$ cat src/rtl/seg_probe_mux_if.sv
`default_nettype none
// ============================================================================
// Module   : seg_probe_mux_if
// Purpose  : Signal bundle between the probe sources and push buttons and
//            the seven-segment probe multiplexer.
// Revision : 1.0 - initial release
// ============================================================================
interface seg_probe_mux_if #(
  parameter int NCH  = 4,
  parameter int DW   = 32,
  parameter int NDIG = 6
);
  localparam int CW = (NCH > 1) ? $clog2(NCH) : 1;

  logic [NCH*DW-1:0] probe;
  logic              key_next;
  logic              key_freeze;
  logic [NDIG*7-1:0] hex;
  logic [CW-1:0]     ch_sel;
  logic              frozen;

  // Board side: drives probes and buttons, watches the display
  modport master (
    output probe, key_next, key_freeze,
    input  hex, ch_sel, frozen
  );

  // Multiplexer side
  modport slave (
    input  probe, key_next, key_freeze,
    output hex, ch_sel, frozen
  );
endinterface
`default_nettype wire

$ cat src/rtl/seg_probe_mux.sv
`default_nettype none
// ============================================================================
// Module   : seg_probe_mux
// Purpose  : Shows one of NCH probe words as hex on NDIG seven-segment digits.
//            A debounced "next" button steps through channels; with the
//            SEG_PROBE_FREEZE_EN macro defined a "freeze" button holds the
//            display (a channel change while frozen takes one snapshot).
// Macro    : SEG_PROBE_FREEZE_EN - include the freeze button and logic.
// Revision : 1.0 - initial release
// ============================================================================

// Synchronizer + debouncer for one active-low button; pulses on press only.
module seg_probe_mux_db #(
  parameter int DB_CYCLES = 500000
) (
  input  wire clk,
  input  wire rst,
  input  wire key,
  output wire press
);
  localparam int              CNTW = (DB_CYCLES > 1) ? $clog2(DB_CYCLES) : 1;
  localparam logic [CNTW-1:0] LAST = CNTW'(DB_CYCLES - 1);

  logic [1:0]      sync_q;
  logic            db_q;
  logic [CNTW-1:0] cnt_q;

  // Two-flop synchronizer, then count consecutive cycles that disagree with
  // the debounced level; any agreeing cycle restarts the count.
  always_ff @(posedge clk or posedge rst) begin
    if (rst) begin
      sync_q <= 2'b11;
      db_q   <= 1'b1;
      cnt_q  <= '0;
    end else begin
      sync_q <= {sync_q[0], key};
      if (sync_q[1] == db_q) begin
        cnt_q <= '0;
      end else if (cnt_q == LAST) begin
        db_q  <= sync_q[1];
        cnt_q <= '0;
      end else begin
        cnt_q <= cnt_q + 1'b1;
      end
    end
  end

  // Fires in the cycle the debounced level falls from released to pressed
  assign press = db_q && !sync_q[1] && (cnt_q == LAST);
endmodule

module seg_probe_mux #(
  parameter int NCH       = 4,
  parameter int DW        = 32,
  parameter int NDIG      = 6,
  parameter int DB_CYCLES = 500000
) (
  input wire             clk,
  input wire             rst,
  seg_probe_mux_if.slave bus
);
  localparam int            CW      = (NCH > 1) ? $clog2(NCH) : 1;
  localparam int            NIBW    = NDIG * 4;
  localparam logic [CW-1:0] LAST_CH = CW'(NCH - 1);

  logic [DW-1:0]     ch_word [NCH];
  logic [CW-1:0]     ch_sel_q;
  logic [DW-1:0]     disp_q;
  logic [NIBW-1:0]   disp_nib;
  logic [NDIG*7-1:0] hex_next;
  logic [NDIG*7-1:0] hex_q;
  logic              next_press;
  logic              disp_load;

  function automatic logic [6:0] seg7(input logic [3:0] n);
    case (n)
      4'h0: seg7 = 7'h40;  4'h1: seg7 = 7'h79;
      4'h2: seg7 = 7'h24;  4'h3: seg7 = 7'h30;
      4'h4: seg7 = 7'h19;  4'h5: seg7 = 7'h12;
      4'h6: seg7 = 7'h02;  4'h7: seg7 = 7'h78;
      4'h8: seg7 = 7'h00;  4'h9: seg7 = 7'h10;
      4'hA: seg7 = 7'h08;  4'hB: seg7 = 7'h03;
      4'hC: seg7 = 7'h46;  4'hD: seg7 = 7'h21;
      4'hE: seg7 = 7'h06;  default: seg7 = 7'h0E;
    endcase
  endfunction

  for (genvar i = 0; i < NCH; i++) begin : g_unpack
    assign ch_word[i] = bus.probe[i*DW +: DW];
  end

  seg_probe_mux_db #(.DB_CYCLES(DB_CYCLES)) u_db_next (
    .clk   (clk),
    .rst   (rst),
    .key   (bus.key_next),
    .press (next_press)
  );

  // Channel select steps on each next press, wrapping at the last channel
  always_ff @(posedge clk or posedge rst) begin
    if (rst)             ch_sel_q <= '0;
    else if (next_press) ch_sel_q <= (ch_sel_q == LAST_CH) ? '0 : ch_sel_q + 1'b1;
  end

`ifdef SEG_PROBE_FREEZE_EN
  logic freeze_press;
  logic frozen_q;
  logic snap_q;

  seg_probe_mux_db #(.DB_CYCLES(DB_CYCLES)) u_db_freeze (
    .clk   (clk),
    .rst   (rst),
    .key   (bus.key_freeze),
    .press (freeze_press)
  );

  // Freeze toggles per press; snap_q marks the cycle after a channel change
  // so a frozen display still picks up the newly selected channel once.
  always_ff @(posedge clk or posedge rst) begin
    if (rst) begin
      frozen_q <= 1'b0;
      snap_q   <= 1'b0;
    end else begin
      frozen_q <= frozen_q ^ freeze_press;
      snap_q   <= next_press;
    end
  end

  assign disp_load  = !frozen_q || snap_q;
  assign bus.frozen = frozen_q;
`else
  logic unused_key_freeze;
  assign unused_key_freeze = bus.key_freeze;
  assign disp_load         = 1'b1;
  assign bus.frozen        = 1'b0;
`endif

  // Display register follows the selected channel whenever loading is allowed
  always_ff @(posedge clk or posedge rst) begin
    if (rst)            disp_q <= '0;
    else if (disp_load) disp_q <= ch_word[ch_sel_q];
  end

  // Digits beyond the probe width read as zero via the zero-extending cast
  assign disp_nib = NIBW'(disp_q);

  for (genvar k = 0; k < NDIG; k++) begin : g_digit
    assign hex_next[k*7 +: 7] = seg7(disp_nib[k*4 +: 4]);
  end

  // Registered segment outputs; blank value after reset shows all zeros
  always_ff @(posedge clk or posedge rst) begin
    if (rst) hex_q <= {NDIG{7'h40}};
    else     hex_q <= hex_next;
  end

  assign bus.hex    = hex_q;
  assign bus.ch_sel = ch_sel_q;
endmodule
`default_nettype wire

$ cat src/flat_wrapper.sv
// flat-port wrapper written by rule: the top's interface ports become plain ports
module seg_probe_mux_flat 
#(
  parameter int NCH       = 4,
  parameter int DW        = 32,
  parameter int NDIG      = 6,
  parameter int DB_CYCLES = 500000
)
  (clk, rst, bus_probe, bus_key_next, bus_key_freeze, bus_hex, bus_ch_sel, bus_frozen);
  seg_probe_mux_if #(.NCH(NCH), .DW(DW), .NDIG(NDIG)) bus_i ();
  input wire clk;
  input wire rst;
  input wire logic [$bits(bus_i.probe)-1:0] bus_probe;
  input wire logic [$bits(bus_i.key_next)-1:0] bus_key_next;
  input wire logic [$bits(bus_i.key_freeze)-1:0] bus_key_freeze;
  output wire logic [$bits(bus_i.hex)-1:0] bus_hex;
  output wire logic [$bits(bus_i.ch_sel)-1:0] bus_ch_sel;
  output wire logic [$bits(bus_i.frozen)-1:0] bus_frozen;
  assign bus_i.probe = bus_probe;
  assign bus_i.key_next = bus_key_next;
  assign bus_i.key_freeze = bus_key_freeze;
  assign bus_hex = bus_i.hex;
  assign bus_ch_sel = bus_i.ch_sel;
  assign bus_frozen = bus_i.frozen;
  seg_probe_mux #(.NCH(NCH), .DW(DW), .NDIG(NDIG), .DB_CYCLES(DB_CYCLES)) u_core (.clk(clk), .rst(rst), .bus(bus_i));
endmodule
$ cat config.mk
export PLATFORM = ihp-sg13g2
export DESIGN_NAME = seg_probe_mux_flat
export DESIGN_NICKNAME = d
export VERILOG_FILES = /design/src/rtl/seg_probe_mux_if.sv /design/src/rtl/seg_probe_mux.sv /design/src/flat_wrapper.sv
export SDC_FILE = /design/constraint.sdc
export NUM_CORES = 1
export LEC_CHECK = 0
export BUFFER_PORTS_ARGS = -buffer_cell sg13g2_buf_2
export CAP_MARGIN = 25
export CORE_ASPECT_RATIO = 1.25
export CORE_UTILIZATION = 35
export DETAILED_ROUTE_END_ITERATION = 10
export GPL_ROUTABILITY_DRIVEN = 0
export GPL_TIMING_DRIVEN = 0
export REMOVE_ABC_BUFFERS = 1
export SYNTH_ARGS = -nofsm -noshare
export SYNTH_HDL_FRONTEND = slang
export SYNTH_SLANG_ARGS = --single-unit
$ cat constraint.sdc
create_clock -name clk -period 2.7 [get_ports clk]
set_input_delay 0.405 -clock clk [delete_from_list [all_inputs] [get_ports clk]]
set_output_delay 0.405 -clock clk [all_outputs]
set_load 0.1 [all_outputs]
-- After elaboration in Yosys (flattened, before gate mapping)
Memories as Yosys holds them, arrays and structs flattened. A register that Yosys moved wholly into a read port is not among the register bits.
Cells that the tools add are included.
- flip-flop bits (word level): 48
- bits in read-only memories: 672
- input bits: 132
- output and inout bits: 45
- word-level logic and storage cells: 29
- memories kept: 6
- add/subtract/negate cells: 2
- order comparisons: 1
- equal/unequal tests: 3
- mux-type cells: 6
- bitwise gates (word level): 2
- reduce and logical (&&, ||, !) cells: 4
- memory list (memory ; words ; width ; rd ports ; clocked after Yosys merged registers in ; wr ports ; RTL line ; text):
    (no name shown) ; 16 ; 7 ; 1 ; 1 ; 0 ; seg_probe_mux.sv:76 ; case (n)
    (no name shown) ; 16 ; 7 ; 1 ; 1 ; 0 ; seg_probe_mux.sv:76 ;
    (no name shown) ; 16 ; 7 ; 1 ; 1 ; 0 ; seg_probe_mux.sv:76 ;
    (no name shown) ; 16 ; 7 ; 1 ; 1 ; 0 ; seg_probe_mux.sv:76 ;
    (no name shown) ; 16 ; 7 ; 1 ; 1 ; 0 ; seg_probe_mux.sv:76 ;
    (no name shown) ; 16 ; 7 ; 1 ; 1 ; 0 ; seg_probe_mux.sv:76 ;
- operator list (cell ; count):
    32-bit binary-select mux with 2-bit select ; 1
    24-bit two-way mux ; 2
    19-bit two-way mux ; 2
    19-bit by 1-bit adder with 19-bit output (second input constant) ; 1
    19-bit equality test (second input constant) ; 1
    3-bit >= comparator (second input constant) ; 1
    2-bit inverter with 3-bit output ; 1
    2-bit by 1-bit adder with 2-bit output (second input constant) ; 1
    2-bit equality test (second input constant) ; 1
    1-bit logical AND ; 2
    2-bit two-way mux ; 1
    2-bit AND reduction ; 1
    1-bit equality test ; 1
    1-bit zero test ; 1
    1-bit inverter ; 1

-- Logic depth before layout (Yosys ltp)
Gate-level depths: netlist of run 1.
- word-level depth: 4
- gate-level depth with buffers: 6
- mapped depth without buffers: 5

-- Cells and area by module
From an unflattened synthesis of run 1, not the netlist that was laid out.
- cells, all modules: 437
- area, all modules: 8793.8 um2
- modules (own cells, without submodules) (module ; instances ; cells an instance ; area an instance (um2) ; seq. area each (um2)):
    seg_probe_mux ; 1 ; 325 ; 6778.0 ; 3331.2
    seg_probe_mux_db ; 1 ; 112 ; 2015.8 ; 1077.8

-- Least setup slack after synthesis of run 1
OpenSTA, ideal clock, no wires.
- path kind: reg-to-reg
- start: reg u_core.ch_sel_q[0] (netlist: u_core.bus.ch_sel[0])
- end: reg u_core.disp_q[10]
- library setup time: 0.124 ns
- data arrival time: 1.291 ns
- required time: 2.576 ns
- setup slack: 1.285 ns
- cell stages (with the launch flop): 4
- path buffers: 2
- path through: dfrbpq_1 -> buf_1 -> buf_2 -> mux4_1
- longest elaborated chain between the ends: 4
- RTL lines (item ; RTL line ; text):
    start: declaration ; seg_probe_mux.sv:67 ; logic [CW-1:0] ch_sel_q;
    start signal: assignment ; seg_probe_mux.sv:102 ; else if (next_press) ch_sel_q <= (ch_sel_q == LAST_CH) ? '0 : ch_sel_q + 1'b1;
    2-bit inverter with 3-bit output (implied by the code) ; seg_probe_mux.sv:141 ; else if (disp_load) disp_q <= ch_word[ch_sel_q];
    32-bit binary-select mux with 2-bit select ; seg_probe_mux.sv:141 ;
    24-bit two-way mux (implied by the code) (2 in a row) ; seg_probe_mux.sv:141 ;
    end signal: assignment ; seg_probe_mux.sv:141 ;
    end: declaration ; seg_probe_mux.sv:68 ; logic [DW-1:0] disp_q;
No other way between the ends. The select of a mux whose other input is x is not followed.
A chain may end at the register's enable or synchronous reset.

-- Worst setup path in the final report of run 1
- start: reg u_core.ch_sel_q[0] (netlist: u_core.bus.ch_sel[0])
- end: out bus_ch_sel[0]
- RTL lines (item ; RTL line ; text):
    end: declaration ; flat_wrapper.sv:17 ; output wire logic [$bits(bus_i.ch_sel)-1:0] bus_ch_sel;
No word-level cell between the ends.

==> out/qor.log, run 1 <==
[floorplanning] number of ports placed on the die boundary 177
[floorplanning] tap cell instance count 0
[setup_path] reg2reg start u_core.u_db_next.cnt_q[0]
[finish] n_diodes 0
[clock_network] largest buffer count on any clock path 2
[clock_network] count of hold buffers inserted by post-cts repair 0
[placement] placement-stage cell area 9580 sq um
[timing] minimum period implied by the final worst setup slack 1960 ps
[setup_path] critical path buffer and inverter count 3
[detailed_routing] post-detailed-route via-to-cell ratio 6.03
[detailed_routing] Routed WL 16500 microns
[synthesis] Mapped Avg Cell Area 19.1 sq um
[placement] count of input and output buffers 142
[power_and_ir_drop] net switching power 702 uW
[finish] Layout area overhead 26.4%
[grt] via count of the first global-routing pass 3779
[clock_network] CTS tree done
[power_and_ir_drop] Seq pwr share 52.5%
[clock_network] H-tree levels 4
[finish] filler-free cell count of the finished design 608
[detailed_routing] Pre-Repair DR Iteration Count 4
[finish] area of all placed cells without fillers 10400 sq um
[synthesis] gate count of the mapped netlist 429
[setup_path] CP top delay family buffers and inverters
[synthesis] proportion of synthesized chip area in sequential cells 53.8%
[grt] antenna violations before repair 0
[setup_path] cell-by-cell trace of the critical path buf_1 > buf_1 > buf_2
[timing] post-route fraction of the period consumed by the critical path 72.7%
[power_and_ir_drop] Net Sw Frac 19.6%
[floorplanning] Row Count 44
[placement] cell total after placement 585
[power_and_ir_drop] Cell Pwr Density 345 nW/um^2
[synthesis] cell accounting for the most synthesized area dfrbpq_1
[detailed_routing] iteration-0 DRC count of the detailed router 161
[floorplanning] die width 172 microns
[clock_network] CTS Buf Count 17
[floorplanning] effective utilization at floorplan 36.2%
[setup_path] worst-path maximum fanout 8
[status] status complete, but fails checks
[timing] normalized max-slew margin 83.4%
[clock_network] clock root buffer buf_8
[synthesis] post-synth cell types 30
[timing] count of final max-slew check failures 0
[power_and_ir_drop] Comb pwr share 11.5%
[synthesis] share of the synthesized area in the top cell type 53.8%
[setup_path] setup slack on the worst flop-to-flop path 1240 ps
[timing] final setup skew 4.94 ps
[power_and_ir_drop] portion of total power attributed to the clock network 36.0%
[finish] Final #Nets 736
[setup_path] Setup crit end kind output pin
[timing] max-fanout violation count 1
[detailed_routing] vias after detailed routing 3666
[placement] dpl hpwl 13500 microns
[synthesis] ranking of synthesized cells by area dfrbpq_1 (54%), mux4_1 (12%), o21ai_1 (5.2%)
[power_and_ir_drop] Pwr Total 3580 uW
[grt] largest net degree at the start of global routing 17
[finish] layout cell share with drive strength beyond 1 26.6%
[timing] Finish-stage setup viols 0
[clock_network] Worst-Skew Late Latency 290 ps
[synthesis] FF+latch count, synth 90
[detailed_routing] per-cell routed wire length 27.2 microns
[setup_path] worst endpoint data arrival time 1560 ps
[timing] total count of hold-check failures in the final report 0
[synthesis] number of warnings printed during yosys synthesis 1
[setup_path] launch point of the worst path u_core.bus.ch_sel[0]
[detailed_routing] number of remaining DRC errors 0
[clock_network] quantity of gates resized following cts 0
[floorplanning] vertical die dimension 206 microns
[setup_path] reg2reg end u_core.u_db_next.cnt_q[12]
[power_and_ir_drop] leakage dissipation 0.843 uW
[setup_path] cell with the largest stage delay on the worst path buf_1
[clock_network] clock slew at reported path FFs 30 ps
[timing] Max Fclk 510 MHz
[setup_path] depth of the most critical reg-to-reg path 6
[timing] unrepaired setup endpoints after global routing no
[worst_hold_path] hold_sp u_core.u_db_next.sync_q[0]
[setup_path] data required time of the worst path 2300 ps
[clock_network] number of sinks on the clock net 90
[floorplanning] die outline area 35400 sq um
[grt] total global routing track utilization 6.33%
[power_and_ir_drop] cell-internal power 2870 uW
[setup_path] maximum cell stage delay along the critical path 370 ps
[worst_hold_path] number of cells on the worst hold path 0
[flow_run] MaxCap Viol Count 0
[grt] total congestion overflow 0
[setup_path] startpoint types flop
[clock_network] number of buffers added for setup after CTS 0
[setup_path] category of the critical setup timing path reg -> out
[worst_hold_path] worst hold endpoint u_core.u_db_next.sync_q[1]
[timing] transition time at the pin with the least slew margin 415 ps
[detailed_routing] ANT nets after route 0
[worst_hold_path] Hold WC Path Type reg -> reg
[power_and_ir_drop] Worst IR Drop VDD 0.00847 V
[synthesis] area of the mapped netlist 8200 sq um
[floorplanning] core area 22700 sq um
[finish] Filler Cell Count 1315
[setup_path] Top cell by count, worst path buf_1
[grt] wire length of the first global-routing pass 25400 microns
[status] failing checks max-fanout violations
-- power groups by stage --
stage	registers, uW	clock network (uW)	logic, uW
global placement	1920	0	375
floorplan	2060	0	120
finish	1880	1290	411
detailed placement	1890	0	412
CTS	1880	1320	413
global route	1880	1370	436
-- worst register-to-register path, stage by stage (launching register included) --
cell and delay [ps]:
dfrbpq_1 230, nand4_1 220, nor3_1 300, buf_1 250
nand4_1 170, xor2_1 130, nor2_1 60
-- cells in the mapped netlist --
library cell  instances
dfrbpq_1             90
o21ai_1              47
buf_1                31
inv_1                31
a21oi_1              29
nor2_1               27
mux4_1               26
nand2_1              25
nor3_1               21
nand2b_1             15
nand3_1              13
xnor2_1              10
xor2_1               10
nand4_1               9
or2_1                 8
and2_1                7
a22oi_1               4
mux2_1                4
and3_1                3
buf_2                 3
nor2b_1               3
nor4_1                3
a21o_1                2
and4_1                2
mux2_2                1
nand2_2               1
nand3b_1              1
nor2_2                1
or3_1                 1
tielo                 1
-- metal layers --
| layer | GRT usage (%) | vias to the layer above | routed length, microns | part of all wire, % |
|---|---|---|---|---|
| Metal4 | 0 | 0 | 191 | 1.2 |
| Metal3 | 9.26 | 47 | 6800 | 41 |
| Metal2 | 16.8 | 1667 | 9550 | 58 |
| Metal5 | 0 | - | 0 | 0 |
| Metal1 | - | 1952 | - | - |
-- cells by family (layout without fill, tap and decap cells) --
kind of cell              count (synthesis)  after routing  share of synthesized area (%)
other                                     1              1                         0.0885
and+or+nand+nor                         140            140                           15.0
AOI/OAI and AO/OA                        82             82                           9.25
buffers and inverters                    65            244                           5.13
DFF                                      90             90                           53.8
xor gates and xnor gates                 20             20                           3.54
muxes                                    31             31                           13.2
-- worst max-delay path by stage --
stage               cells past startpoint              endpoint  slack (ps)
floorplan                               1  u_core.bus.ch_sel[0]         530
global placement                        2     u_core.disp_q[18]         -30
detailed placement                      3         bus_ch_sel[0]        1030
CTS                                     3         bus_ch_sel[0]         710
global route                            3         bus_ch_sel[0]         660
finish                                  3         bus_ch_sel[0]         740
-- flip-flops by register name, indices dropped and copies added, names as in the netlist --
signal	count
u_core.bus.hex	42
u_core.disp_q	24
u_core.u_db_next.db_q	1
u_core.u_db_next.sync_q	2
u_core.u_db_next.cnt_q	19
u_core.bus.ch_sel	2
-- placed cells by master, fill, tap and decap left out, drive strengths merged, types with 2 or more instances in the layout --
| cell type | netlist | final |
|---|---|---|
| a21o | 2 | 2 |
| mux4 | 26 | 26 |
| nand4 | 9 | 9 |
| nor4 | 3 | 3 |
| buf | 34 | 207 |
| a22oi | 4 | 4 |
| nor3 | 21 | 21 |
| nor2b | 3 | 3 |
| a21oi | 29 | 29 |
| o21ai | 47 | 47 |
| inv | 31 | 37 |
| dfrbpq | 90 | 90 |
| and4 | 2 | 2 |
| nand2 | 26 | 26 |
| nand3 | 13 | 13 |
| or2 | 8 | 8 |
| xnor2 | 10 | 10 |
| nor2 | 28 | 28 |
| and2 | 7 | 7 |
| nand2b | 15 | 15 |
| and3 | 3 | 3 |
| mux2 | 5 | 5 |
| xor2 | 10 | 10 |
-- cell type report --
class	count	area [sq um]	area share, %
Multi-Input combinational cell	273	3360	32.4
Sequential cell	90	4410	42.5
Clock inverter	6	32.7	0.315
Clock buffer	17	749	7.23
Tie cell	1	7.26	0.0700
Timing Repair Buffer	190	1640	15.8
Inverter	31	169	1.63
-- per-stage QoR --
step / utilization, % / setup slack [ps] / hold slack, ps / TNS (ps)
after floorplan: - / 532 / 184 / 0
after global placement: 40.7 / -34.5 / 186 / -1400
after detailed placement: 42.3 / 1030 / 186 / 0
after CTS: 45.7 / 714 / 199 / 0
after global routing: 45.7 / 657 / 190 / 0
final: 45.7 / 738 / 195 / 0
Note: power is estimated with default switching activity, not from simulation.
==> inputs of run 2 (changes only) <==
- clock period: 2.7 -> 1.9 ns (I/O delays scaled with it)
==> out/qor.log, run 2 (same netlist as run 1, synthesis figures left out) <==
[grt] wire length of the first global-routing pass 25400 microns [unchanged]
[finish] most frequent standard cell in the layout excluding fill and tap cells buf_2
[floorplanning] core area 22700 sq um [unchanged]
[detailed_routing] Routed WL 16600 microns [about the same]
[clock_network] clock slew at reported path FFs 30 ps [about the same]
[grt] total congestion overflow 0 [unchanged]
[timing] minimum period implied by the final worst setup slack 1730 ps
[setup_path] data required time of the worst path 1620 ps [-680 ps]
[floorplanning] number of ports placed on the die boundary 177 [unchanged]
[detailed_routing] number of remaining DRC errors 0 [unchanged]
[clock_network] H-tree levels 4 [unchanged]
[placement] count of input and output buffers 142 [unchanged]
[clock_network] CTS Buf Count 17 [unchanged]
[timing] worst hold margin 97.4 ps [-97.3 ps]
[flow_run] MaxCap Viol Count 0 [unchanged]
[worst_hold_path] worst hold endpoint u_core.u_db_next.sync_q[0]
[setup_path] worst-path maximum fanout 8 [unchanged]
[timing] Worst Slack Setup Final 173 ps [-565 ps]
[finish] Filler Cell Count 1314 [-0.076%]
[placement] dpl hpwl 13500 microns [unchanged]
[clock_network] number of buffers added for setup after CTS 0 [unchanged]
[finish] n_diodes 0 [unchanged]
[setup_path] cell with the largest stage delay on the worst path buf_1
[timing] Max Fclk 579 MHz
[detailed_routing] Pre-Repair DR Iteration Count 5 [+1]
[finish] commonest cells after routing, fill and taps aside buf_2 (143), dfrbpq_1 (90), o21ai_1 (47), buf_1 (47), inv_1 (37)
[floorplanning] effective utilization at floorplan 36.2% [unchanged]
[floorplanning] die width 172 microns [unchanged]
[setup_path] maximum cell stage delay along the critical path 360 ps [about the same]
[setup_path] Setup crit end kind output pin
[clock_network] largest buffer count on any clock path 2 [unchanged]
[finish] Layout area overhead 26.4% [about the same]
[setup_path] reg2reg end u_core.u_db_next.cnt_q[12]
[worst_hold_path] number of cells on the worst hold path 2 [+2]
[floorplanning] tap cell instance count 0 [unchanged]
[grt] via count of the first global-routing pass 3779 [unchanged]
[timing] final setup skew 4.94 ps [+0.00163 ps]
[detailed_routing] vias after detailed routing 3667 [+0.027%]
[clock_network] clock root buffer buf_8
[clock_network] number of sinks on the clock net 90 [unchanged]
[clock_network] CTS tree done
[timing] post-route fraction of the period consumed by the critical path 90.9%
[timing] total count of hold-check failures in the final report 0 [unchanged]
[timing] normalized max-slew margin 83.4% [unchanged]
[worst_hold_path] Hold WC Path Type in -> reg
[detailed_routing] post-detailed-route via-to-cell ratio 6.03 [about the same]
[detailed_routing] ANT nets after route 0 [unchanged]
[grt] total global routing track utilization 6.33% [unchanged]
[finish] combined flip-flop and latch cell area 4410 sq um [unchanged]
[setup_path] category of the critical setup timing path reg -> out
[grt] largest net degree at the start of global routing 17 [unchanged]
[setup_path] reg2reg start u_core.u_db_next.cnt_q[0]
[timing] Setup TNS Final 0 ps [unchanged]
[finish] flip-flop count of the largest register, all copies and words added 42 [unchanged]
[power_and_ir_drop] Cell Pwr Density 490 nW/um^2 [+42%]
[timing] Finish-stage setup viols 0 [unchanged]
[setup_path] Top cell by count, worst path buf_2
[setup_path] depth of the most critical reg-to-reg path 6 [unchanged]
[worst_hold_path] hold_sp bus_key_next
[setup_path] setup slack on the worst flop-to-flop path 440 ps [-800 ps]
[detailed_routing] per-cell routed wire length 27.2 microns [about the same]
[floorplanning] die outline area 35400 sq um [unchanged]
[status] failing checks max-fanout violations
[timing] max-fanout violation count 1 [unchanged]
[setup_path] cell-by-cell trace of the critical path buf_1 > buf_2 > buf_2
[timing] transition time at the pin with the least slew margin 415 ps [+0.000954 ps]
[finish] layout cell share with drive strength beyond 1 26.8% [+0.16 points]
[status] status complete, but fails checks
[power_and_ir_drop] Worst IR Drop VDD 0.0120 V [+42%]
[clock_network] Worst-Skew Late Latency 290 ps [about the same]
[setup_path] worst endpoint data arrival time 1440 ps [-120 ps]
[floorplanning] Row Count 44 [unchanged]
[grt] antenna violations before repair 0 [unchanged]
[timing] unrepaired setup endpoints after global routing no
[placement] placement-stage cell area 9580 sq um [unchanged]
[setup_path] startpoint types flop
[timing] count of final max-slew check failures 0 [unchanged]
[finish] area of all placed cells without fillers 10400 sq um [about the same]
[floorplanning] vertical die dimension 206 microns [unchanged]
[finish] Final #Nets 736 [unchanged]
[finish] footprint of the multi-input gates 3360 sq um [unchanged]
[placement] pre-CTS setup slack 349 ps [-680 ps]
[detailed_routing] iteration-0 DRC count of the detailed router 161 [unchanged]
[power_and_ir_drop] leakage dissipation 0.843 uW [about the same]
==> run 2: critical path, delay by kind of cell, from the launching register on <==
kind / cells / cell delay [ps]
buf+inv: 3 / 920
flops: 1 / 230
==> run 2: power breakdown <==
part,internal (uW),switching [uW]
Sequential,2640,27.2
Clock,1270,559
Combinational,173,411
Total,4080,998
==> run 2: layout make-up <==
class / instances / area share [%]
Multi-Input combinational cell: 273 / 32.4
Clock inverter: 6 / 0.315
Clock buffer: 17 / 7.23
Timing Repair Buffer: 190 / 15.8
Inverter: 31 / 1.63
Tie cell: 1 / 0.0700
Sequential cell: 90 / 42.5
==> run 2: worst max path at each step <==
stage / start / endpoint / slack [ps] / depth (start not counted)
floorplan: rst / u_core.bus.ch_sel[0] / -150 / 1
finish: u_core.bus.ch_sel[0] / bus_ch_sel[0] / 170 / 3
global route: u_core.bus.ch_sel[0] / bus_ch_sel[0] / 110 / 3
detailed placement: u_core.bus.ch_sel[0] / bus_ch_sel[0] / 350 / 3
CTS: u_core.bus.ch_sel[0] / bus_ch_sel[0] / 30 / 3
global placement: rst / u_core.disp_q[18] / -710 / 2
==> run 2: metal layers <==
layer,vias up,track usage [%],share of wire (%),wire length (microns)
Metal5,-,0,0,0
Metal4,0,0,1.2,191
Metal3,47,9.26,41,6810
Metal2,1668,16.8,58,9550
Metal1,1952,-,-,-
==> run 2: per-stage QoR <==
step | util (%) | instances | total power (uW)
2_1_floorplan | - | 395 | 3100
3_3_place_gp | 40.7 | 537 | 3260
3_5_place_dp | 42.3 | 585 | 3280
4_1_cts | 45.7 | 608 | 5130
5_1_grt | 45.7 | 608 | 5240
6_report | 45.7 | 608 | 5080
==> run 2: repair_timing <==
action                     CTS  global route
resized for setup            0             1
setup endpoints to repair    0             1
hold buffers                 0             0
==> inputs of run 3 (changes only) <==
- PLACE_DENSITY: default -> 0.67
==> out/qor.log, run 3 (same netlist as run 1, synthesis figures left out) <==
[detailed_routing] number of remaining DRC errors 0 [unchanged]
[power_and_ir_drop] Cell Pwr Density 489 nW/um^2 [-0.23%]
[detailed_routing] Routed WL 16800 microns [+1.7%]
[timing] normalized max-slew margin 84.2% [+0.75 points]
[setup_path] data required time of the worst path 1620 ps [about the same]
[power_and_ir_drop] Net Sw Frac 19.6% [-0.039 points]
[setup_path] Setup crit end kind output pin
[finish] Final #Nets 739 [+0.41%]
[floorplanning] Row Count 44 [unchanged]
[finish] n_diodes 0 [unchanged]
[clock_network] clock root buffer buf_8
[grt] antenna violations before repair 0 [unchanged]
[clock_network] clock slew at reported path FFs 30 ps [about the same]
[finish] filler-free cell count of the finished design 611 [+0.49%]
[placement] count of input and output buffers 142 [unchanged]
[power_and_ir_drop] portion of total power attributed to the clock network 35.9% [about the same]
[finish] most frequent standard cell in the layout excluding fill and tap cells buf_2
[floorplanning] vertical die dimension 206 microns [unchanged]
[grt] total global routing track utilization 6.50% [+0.17 points]
[clock_network] Worst-Skew Late Latency 290 ps [about the same]
[detailed_routing] ANT nets after route 0 [unchanged]
[floorplanning] effective utilization at floorplan 36.2% [unchanged]
[setup_path] worst endpoint data arrival time 1220 ps [-220 ps]
[worst_hold_path] Hold WC Path Type in -> reg
[clock_network] number of sinks on the clock net 90 [unchanged]
[timing] minimum period implied by the final worst setup slack 1500 ps [-224 ps]
[power_and_ir_drop] Seq pwr share 52.5% [about the same]
[clock_network] count of hold buffers inserted by post-cts repair 0 [unchanged]
[finish] commonest cells after routing, fill and taps aside buf_2 (142), dfrbpq_1 (90), buf_1 (51)
[setup_path] depth of the most critical reg-to-reg path 6 [unchanged]
[power_and_ir_drop] Pwr Total 5080 uW [about the same]
[clock_network] largest buffer count on any clock path 2 [unchanged]
[worst_hold_path] hold_sp bus_key_next
[timing] unrepaired setup endpoints after global routing no
[placement] placement-stage cell area 9610 sq um [+0.23%]
[timing] Max Fclk 665 MHz [+15%]
[finish] layout cell share with drive strength beyond 1 26.5% [-0.30 points]
[finish] flip-flop count of the largest register, all copies and words added 42 [unchanged]
[setup_path] startpoint types flop
[timing] post-route fraction of the period consumed by the critical path 79.1% [-12 points]
[timing] total count of hold-check failures in the final report 0 [unchanged]
[timing] final setup skew 7.08 ps [+2.14 ps]
[grt] total congestion overflow 0 [unchanged]
[detailed_routing] Pre-Repair DR Iteration Count 4 [-1]
[grt] wire length of the first global-routing pass 25900 microns [+2.1%]
[setup_path] category of the critical setup timing path reg -> out
[status] status complete, but fails checks
[detailed_routing] per-cell routed wire length 27.5 microns [+1.2%]
[setup_path] reg2reg start u_core.u_db_next.cnt_q[0]
[timing] worst hold margin 99.0 ps [+1.64 ps]
[finish] Layout area overhead 26.7%
[timing] count of final max-slew check failures 0 [unchanged]
[timing] transition time at the pin with the least slew margin 396 ps [-18.7 ps]
[power_and_ir_drop] net switching power 995 uW [-0.24%]
[worst_hold_path] number of cells on the worst hold path 2 [unchanged]
[grt] via count of the first global-routing pass 3820 [+1.1%]
[timing] max-fanout violation count 1 [unchanged]
[timing] Worst Slack Setup Final 397 ps [+224 ps]
[clock_network] number of buffers added for setup after CTS 0 [unchanged]
[clock_network] CTS tree done
[power_and_ir_drop] cell-internal power 4080 uW [about the same]
[placement] pre-CTS setup slack 436 ps [+87.6 ps]
[floorplanning] tap cell instance count 0 [unchanged]
[floorplanning] die width 172 microns [unchanged]
[floorplanning] core area 22700 sq um [unchanged]
[grt] largest net degree at the start of global routing 17 [unchanged]
[status] failing checks max-fanout violations
[flow_run] MaxCap Viol Count 0 [unchanged]
[floorplanning] die outline area 35400 sq um [unchanged]
[floorplanning] number of ports placed on the die boundary 177 [unchanged]
[power_and_ir_drop] leakage dissipation 0.839 uW [-0.49%]
[clock_network] CTS Buf Count 17 [unchanged]
[timing] Finish-stage setup viols 0 [unchanged]
[power_and_ir_drop] Comb pwr share 11.6% [about the same]
[detailed_routing] post-detailed-route via-to-cell ratio 6.09 [+0.95%]
[placement] dpl hpwl 13900 microns [+2.6%]
[detailed_routing] vias after detailed routing 3720 [+1.4%]
[finish] area of all placed cells without fillers 10400 sq um [+0.19%]
[detailed_routing] iteration-0 DRC count of the detailed router 252 [+57%]
[clock_network] H-tree levels 4 [unchanged]
[setup_path] worst-path maximum fanout 8 [unchanged]
[clock_network] quantity of gates resized following cts 0 [unchanged]
[setup_path] launch point of the worst path u_core.bus.ch_sel[0]
[placement] cell total after placement 588 [+0.51%]
[finish] Filler Cell Count 1318 [+0.30%]
[power_and_ir_drop] Worst IR Drop VDD 0.0140 V [+16%]
[run 3: through the flow]
step / utilization, % / setup TNS (ps)
floorplan: - / -13290
global placement: 40.7 / -59380
detailed placement: 42.4 / 0
CTS: 45.8 / 0
global route: 45.8 / 0
finish: 45.8 / 0
[run 3: critical path, stage by stage (launching register included)]
cell	delay (ps)
dfrbpq_1	170
buf_1	150
buf_1	310
buf_2	300
[run 3: final cells by class]
| class | count | area (sq um) | area share, % |
|---|---|---|---|
| inverter | 31 | 169 | 1.62 |
| multi-input combinational | 273 | 3360 | 32.4 |
| sequential | 90 | 4410 | 42.4 |
| clock buffer | 17 | 749 | 7.21 |
| tie | 1 | 7.26 | 0.0699 |
| timing repair buffer | 193 | 1660 | 16.0 |
| clock inverter | 6 | 32.7 | 0.314 |
[run 3: final timing paths]
path	to	slack (ps)
max	bus_ch_sel[0]	400
min in group asynchronous	u_core.u_db_next.cnt_q[0]	530
min	u_core.u_db_next.sync_q[0]	100
max in group asynchronous	u_core.bus.hex[21]	760
max reg2reg	u_core.u_db_next.cnt_q[12]	450
min reg2reg	u_core.u_db_next.sync_q[1]	190
[run 3: power by group through the flow]
| stage | Clock, uW | Sequential [uW] | Combinational, uW |
|---|---|---|---|
| after floorplan | 0 | 2930 | 171 |
| after global placement | 0 | 2720 | 533 |
| after detailed placement | 0 | 2690 | 589 |
| after CTS | 1860 | 2670 | 590 |
| after global routing | 1930 | 2670 | 623 |
| final | 1820 | 2670 | 588 |
[run 3: per-layer routing]
| layer | GRT usage [%] | share of wire (%) | up-vias | wire, microns |
|---|---|---|---|---|
| Metal4 | 0 | 1.8 | 0 | 300 |
| Metal3 | 8.72 | 38 | 85 | 6470 |
| Metal1 | - | - | 1949 | - |
| Metal5 | 0 | 0 | - | 0 |
| Metal2 | 18.2 | 60 | 1686 | 10100 |
